--- src/rtl/sys_axi_b_arb.sv ---
// ============================================================================
// Module   : sys_axi_b_arb
// Purpose  : Round-robin merge of N_SRC AXI write-response channels onto one
//            registered upstream B channel, with source tag and error counter.
// Revision : 1.0  initial release
// ============================================================================
`default_nettype none

`ifndef AXI_ID_WIDTH
`define AXI_ID_WIDTH 4
`endif

module sys_axi_b_arb #(
    parameter int N_SRC = 4,
    parameter int ID_W  = `AXI_ID_WIDTH
) (
    input  logic                       clk,
    input  logic                       rst_n,
    input  logic [N_SRC*ID_W-1:0]      s_bid,
    input  logic [N_SRC*2-1:0]         s_bresp,
    input  logic [N_SRC-1:0]           s_bvalid,
    output logic [N_SRC-1:0]           s_bready,
    output logic [ID_W-1:0]            m_bid,
    output logic [1:0]                 m_bresp,
    output logic                       m_bvalid,
    input  logic                       m_bready,
    output logic [$clog2(N_SRC)-1:0]   m_bsrc,
    output logic [15:0]                err_cnt,
    input  logic                       err_clr
);

    localparam int SRC_W = $clog2(N_SRC);
    localparam logic [15:0] c_err_max = 16'hFFFF;

    logic [SRC_W-1:0] r_ptr;
    logic [ID_W-1:0]  r_bid;
    logic [1:0]       r_bresp;
    logic             r_bvalid;
    logic [SRC_W-1:0] r_bsrc;
    logic [15:0]      r_err_cnt;

    logic             w_load_en;
    logic             w_found;
    logic [N_SRC-1:0] w_grant;
    logic [SRC_W-1:0] w_gidx;
    logic [ID_W-1:0]  w_sel_bid;
    logic [1:0]       w_sel_bresp;

    assign w_load_en = !r_bvalid || m_bready;

    // Two passes: indices above the pointer first, then wrap to 0..ptr.
    always_comb begin
        w_found     = 1'b0;
        w_grant     = '0;
        w_gidx      = '0;
        w_sel_bid   = '0;
        w_sel_bresp = '0;
        for (int i = 0; i < N_SRC; i++) begin
            if (!w_found && s_bvalid[i] && (i > int'(r_ptr))) begin
                w_found     = 1'b1;
                w_grant[i]  = 1'b1;
                w_gidx      = SRC_W'(i);
                w_sel_bid   = s_bid[i*ID_W +: ID_W];
                w_sel_bresp = s_bresp[i*2 +: 2];
            end
        end
        for (int i = 0; i < N_SRC; i++) begin
            if (!w_found && s_bvalid[i] && (i <= int'(r_ptr))) begin
                w_found     = 1'b1;
                w_grant[i]  = 1'b1;
                w_gidx      = SRC_W'(i);
                w_sel_bid   = s_bid[i*ID_W +: ID_W];
                w_sel_bresp = s_bresp[i*2 +: 2];
            end
        end
    end

    // Ready depends combinationally on m_bready through w_load_en.
    assign s_bready = w_load_en ? w_grant : '0;

    always_ff @(posedge clk or negedge rst_n) begin
        if (!rst_n) begin
            r_ptr    <= SRC_W'(N_SRC - 1);
            r_bid    <= '0;
            r_bresp  <= '0;
            r_bvalid <= 1'b0;
            r_bsrc   <= '0;
        end else if (w_load_en) begin
            if (w_found) begin
                r_ptr    <= w_gidx;
                r_bid    <= w_sel_bid;
                r_bresp  <= w_sel_bresp;
                r_bsrc   <= w_gidx;
                r_bvalid <= 1'b1;
            end else begin
                r_bvalid <= 1'b0;
            end
        end
    end

    always_ff @(posedge clk or negedge rst_n) begin
        if (!rst_n) begin
            r_err_cnt <= '0;
        end else if (err_clr) begin
            r_err_cnt <= '0;
        end else if (r_bvalid && m_bready && r_bresp[1] && (r_err_cnt != c_err_max)) begin
            r_err_cnt <= r_err_cnt + 16'd1;
        end
    end

    assign m_bid    = r_bid;
    assign m_bresp  = r_bresp;
    assign m_bvalid = r_bvalid;
    assign m_bsrc   = r_bsrc;
    assign err_cnt  = r_err_cnt;

endmodule

`default_nettype wire

--- config.mk ---
export PLATFORM = asap7
export DESIGN_NAME = sys_axi_b_arb
export DESIGN_NICKNAME = d
export VERILOG_FILES = /design/src/rtl/sys_axi_b_arb.sv
export SDC_FILE = /design/constraint.sdc
export NUM_CORES = 1
export LEC_CHECK = 0
export BUFFER_PORTS_ARGS = -buffer_cell BUFx2_ASAP7_75t_R
export CORE_UTILIZATION = 35
export CORNER = TC
export DETAILED_ROUTE_END_ITERATION = 7
export SETUP_SLACK_MARGIN = 40.0
export SLEW_MARGIN = 20
export SYNTH_ARGS = -nofsm -noshare
export SYNTH_HDL_FRONTEND = slang
export SYNTH_SLANG_ARGS = --single-unit
--- constraint.sdc ---
# times in ps, capacitances in fF
create_clock -name clk -period 300 [get_ports clk]
set_clock_uncertainty 20 [all_clocks]
set_input_delay 45 -clock clk [delete_from_list [all_inputs] [get_ports clk]]
set_output_delay 45 -clock clk [all_outputs]
set_load 1 [all_outputs]
# Word level (Yosys, flattened, before mapping)
# Cells that the tools add are included.
# W data, S select, Z words.
# totals
register_bits	27
input_bits	32
out_inout_bits	29
# classes
n_lt_le_gt_ge	6
eq_ne	1
reduce_logical	25
addsub	1
muxes	38
# ops
operator	count
$mux W16	2
$mux W4	8
$mux W2	13
$add A16 B1 Y16 const B	1
$ne A16 B16 Y1 const B	1
$logic_and A1 B1 Y1	15
$mux W1	15
$logic_not A1 Y1	7
$gt A2 B2 Y1 const A	2
$le A2 B2 Y1 const A	2
$gt A1 B2 Y1 const A	1
$le A1 B2 Y1 const A	1
$reduce_and A2 Y1	1
$reduce_bool A2 Y1	1
$logic_or A1 B1 Y1	1

# Logic depth before layout (Yosys ltp)
# logic_depth
depth_word	27
mapped_depth	6
depth_no_buf	5

# Worst setup path after synthesis
# No wires, ideal clock.
# synth_path
path_type	register -> register
startpoint	register r_err_cnt[1] (netlist: err_cnt[1])
endpoint	register r_err_cnt[14] (netlist: err_cnt[14])
required_ps	261.5
stages_incl_launch_ff	6
path_slack_ps	-15.0
path_buffers	0
arrival_time_ps	276.5
path_cell_list	DFFASRHQNx1 OR4x1 OR5x1 OR5x1 XNOR2x1 AND2x4
# synth_via
elab_chain_cells	3
word_cells_on_any_way	6
classes_between	add/sub: 1; eq/ne: 1; mux: 2; reduce/logical: 2
# synth_rtl
item	line_no	source
start: declaration	40	logic [15:0] r_err_cnt;
start signal: assignment	107	r_err_cnt <= r_err_cnt + 16'd1;
$add A16 B1 Y16 or $ne A16 B16 Y1 (tied branches)	107, 106	
$mux W16 or $logic_and A1 B1 Y1 (tied branches)	106	end else if (r_bvalid && m_bready && r_bresp[1] && (r_err_cnt != c_err_max)) begin
$mux W16 or $reduce_bool A2 Y1 (tied branches)	-	
# Parallel ways exist; a longest one is shown, timed or not. The select of a mux whose other input is x is not followed.
# A chain may end at the register's enable or synchronous reset.

# Worst setup path in the final report
# layout_path
startpoint	register r_ptr[1]
endpoint	output s_bready[2]
# layout_via
elab_chain_cells	23
word_cells_on_any_way	28
classes_between	order compare: 5; mux: 8; reduce/logical: 15
# layout_rtl
item	line_no	source
start: declaration	35	logic [SRC_W-1:0] r_ptr;
start signal: assignment	83	r_ptr <= SRC_W'(N_SRC - 1);
start signal: assignment	90	r_ptr <= w_gidx;
$gt A1 B2 Y1	59	if (!w_found && s_bvalid[i] && (i > int'(r_ptr))) begin
$logic_and A1 B1 Y1	59	
$mux W1	59	
$logic_not A1 Y1	59	
$logic_and A1 B1 Y1 (2 in series)	59	
$mux W1	59	
$logic_not A1 Y1	59	
$logic_and A1 B1 Y1 (2 in series)	59	
(+3 left out)	-	
$mux W1	68	if (!w_found && s_bvalid[i] && (i <= int'(r_ptr))) begin
$logic_not A1 Y1	68	
$logic_and A1 B1 Y1 (2 in series)	68	
$mux W1	68	
$logic_not A1 Y1	68	
$logic_and A1 B1 Y1 (2 in series)	68	
$mux W1 *	68	
$mux W4 *	79	assign s_bready = w_load_en ? w_grant : '0;
end: declaration	22	output logic [N_SRC-1:0] s_bready,
# Every way passes the cells marked *; elsewhere a longest branch is shown, timed or not.

==> flow_metrics.env <==
export IMPL_ys_seq_elements=27
export IMPL_layout_drive_gt1_share=0.5091
export IMPL_cap_violations=0
export IMPL_yosys_top_cells_area="DFFASRHQNx1 (41%), INVx1 (8.7%), OA222x2 (4.2%)"
export IMPL_critPathLaunchType="flip-flop"
export IMPL_p_comb_frac=0.456
export IMPL_grt_pass1_vias=2081
export IMPL_grt_overflow=0
export IMPL_synth_top_area_frac=0.4062
export IMPL_cts_sinks=27
export IMPL_wl_um=561
export IMPL_fin_crit_sh=1.041
export IMPL_netlist_top_cells_count="INVx1 (50), DFFASRHQNx1 (27), NAND2x1 (10)"
export IMPL_die_w_um=10.48
export IMPL_io_buffer_count=60
export IMPL_synth_most_common_cell="INVx1"
export IMPL_hold_viol=0
export IMPL_async_flop_share=1.000
export IMPL_worstMarginPinSlew_ps=147.1
export IMPL_worst_setup_path_type="reg2out"
export IMPL_wl_m4_um=53
export IMPL_ios=61
export IMPL_antennaDiodeCount=0
export IMPL_post_drt_via_cell_ratio=5.554
export IMPL_routedWlPerCell_um=1.438
export IMPL_cts_tree="done"
export IMPL_ant_nets=0
export IMPL_hp_class="in2async"
export IMPL_p_switching_mw=0.09815
export IMPL_power_share_clock=0.199
export IMPL_final_util=0.5430
export IMPL_synth_avg_cell_area_sq_um=0.1292
export IMPL_drcViolationCount=0
export IMPL_final_cells=390
export IMPL_fillCellCount=401
export IMPL_design_area_sq_um=38.29
export IMPL_track_usage=0.06261
export IMPL_cp_end_kind="output pin"
export IMPL_core_region_area_sq_um=70.51
export IMPL_hpwl_um=435
export IMPL_chipHeight_um=10.48
export IMPL_worst_slew_margin_rel=0.5405
export IMPL_maxSlewViolCount=0
export IMPL_dr_total_vias=2166
export IMPL_leakagePower_nw=33.80
export IMPL_switching_share=0.3503
export IMPL_worstPathMaxFanout=4
export IMPL_gp_congestion=0.5522
export IMPL_htreeDepth=1
export IMPL_synth_distinct_cells=31
export IMPL_violations="setup timing"
export IMPL_seqPwrFrac=0.345
export IMPL_worst_ep_arrival_time_ps=247
export IMPL_max_freq_ghz=3.201
export IMPL_dpl_cell_count=352
export IMPL_clockBufferDepth=2
export IMPL_ir_worst_vdd_mv=1.737
export IMPL_p_int_mw=0.1820
export IMPL_dieArea_sq_um=109.9
export IMPL_wirelength_m2_um=216
export IMPL_grt_max_degree=28
export IMPL_yosys_area_top_type="DFFASRHQNx1"
export IMPL_dpl_cell_area_sq_um=33.48
export IMPL_initial_core_util=0.3573
export IMPL_powerDensity_nw_per_um2=7319
export IMPL_grt_setup_unrepaired="yes"
export IMPL_clk_pin_slew_ps=46
export IMPL_syn_area_sq_um=25.19
export IMPL_setup_viol=8
export IMPL_wl_m3_um=269
export IMPL_syn2layout_area_growth_pct=51.97
export IMPL_synth_ff_type="DFFASRHQNx1"
export IMPL_crit_required_ps=235
export IMPL_fin_crit_ps=312.4
export IMPL_cts_buffers_inserted=3
export IMPL_core_rowCount=31
export IMPL_drt_pass1_iterations=3
export IMPL_root_buffer="BUFx2"
export IMPL_drt_iter0_markers=26
export IMPL_ys_warn_count=1
export IMPL_rrSetupSlack_ps=-10
export IMPL_clk_latency_ps=51
export IMPL_status="finished, violations left"
export IMPL_nets=361
export IMPL_synthCells=195
export IMPL_fin_ws_ps=-12.44
export IMPL_yosysSeqAreaShare=0.4063
export IMPL_grt_pass1_wl_um=914
-- logic make-up (layout without fill, tap and decap cells) --
family,count (synthesis),after routing,synth area share
and+or+nand+nor,58,58,0.2188
buffers and inverters,57,164,0.1071
AOI/OAI and AO/OA,48,48,0.2402
DFF,27,27,0.4063
xor gates and xnor gates,4,4,0.02604
other,1,27,0.001736
-- worst max-delay path, cell delays in order, from the launching register on --
cell	delay (ps)
DFFASRHQNx1	75
BUFx3	27
INVx3	9
AO21x1	17
AO221x2	35
NOR2x1	12
BUFx3	21
-- routing by layer --
layer,share of wire,up-vias,global-route usage
M7,0,-,0
M6,0,0,0
M5,0.037,0,0.02256
M4,0.094,25,0.02168
M3,0.48,115,0.1248
M2,0.39,1137,0.1369
M1,-,889,-
-- cells in the final DEF, fill, tap and decap left out, types with 4 or more instances in the layout --
cell type | synthesis | layout
OA222x2 | 6 | 6
TIEHIx1 | 1 | 27
BUFx3 | 0 | 38
AO21x1 | 5 | 4
INVx1 | 50 | 43
OR3x1 | 7 | 6
DFFASRHQNx1 | 27 | 27
BUFx2 | 7 | 63
AOI21x1 | 7 | 7
OR4x1 | 6 | 6
NOR2x1 | 8 | 8
OR2x2 | 9 | 9
NAND2x1 | 10 | 8
OA211x2 | 4 | 4
OAI21x1 | 7 | 7
AND3x1 | 6 | 5
BUFx6f | 0 | 10
OA21x2 | 7 | 7
AOI22x1 | 6 | 6
-- power groups by stage --
stage | combinational [mW] | sequential (mW) | clock, mW
floorplan | 0.0670 | 0.102 | 0
global placement | 0.100 | 0.101 | 0
detailed placement | 0.100 | 0.101 | 0
CTS | 0.117 | 0.0968 | 0.0575
global route | 0.134 | 0.0977 | 0.0595
finish | 0.128 | 0.0968 | 0.0557
-- sequential cells by signal, summed over array words and instances, names as in the netlist --
signal / count
m_bresp: 2
m_bvalid: 1
err_cnt: 16
m_bsrc: 2
r_ptr: 2
m_bid: 4
-- layout make-up --
cell class / instances / area (sq um) / share of cell area
multi-input combinational: 110 / 12.71 / 0.3321
sequential: 27 / 10.24 / 0.2673
timing repair buffer: 110 / 9.535 / 0.2490
inverter: 50 / 2.391 / 0.06245
tap: 62 / 1.808 / 0.04722
tie: 27 / 1.181 / 0.03085
clock buffer: 4 / 0.4228 / 0.01104
-- per-stage QoR --
| step | hold WS (ps) | power, mW | TNS [ps] | setup WS (ps) |
|---|---|---|---|---|
| 2_1_floorplan | -1.668 | 0.1687 | -39.95 | -12.68 |
| 3_3_place_gp | 37.01 | 0.2013 | -0.5850 | -0.5850 |
| 3_5_place_dp | 37.28 | 0.2013 | -8.178 | -4.575 |
| 4_1_cts | 0.7873 | 0.2713 | -69.60 | -14.04 |
| 5_1_grt | 0.7540 | 0.2916 | -119.8 | -21.06 |
| 6_report | 1.383 | 0.2802 | -55.11 | -12.44 |
-- repair_timing --
action,4_1_cts,5_1_grt
hold endpoints to repair,34,0
setup buffers,13,12
hold buffers,9,0
cloned,0,0
gates resized for setup,19,30
pin swaps,24,24
endpoints found under the setup margin,28,35
-- path summary, 6_finish.rpt --
path,start,cells past startpoint,to
hold / removal,rst_n,2,m_bresp[0]$_DFFE_PN0P_
max in group asynchronous,rst_n,2,r_ptr[0]$_DFFE_PN1P_
setup reg to reg,err_cnt[3]$_DFFE_PN0P_,5,err_cnt[14]$_DFFE_PN0P_
hold reg to reg,m_bsrc[1]$_DFFE_PN0P_,1,m_bsrc[1]$_DFFE_PN0P_
setup / recovery,r_ptr[1]$_DFFE_PN1P_,6,s_bready[2]
min in group clk,s_bresp[5],4,m_bresp[1]$_DFFE_PN0P_
Note: power is estimated with default switching activity, not from simulation.
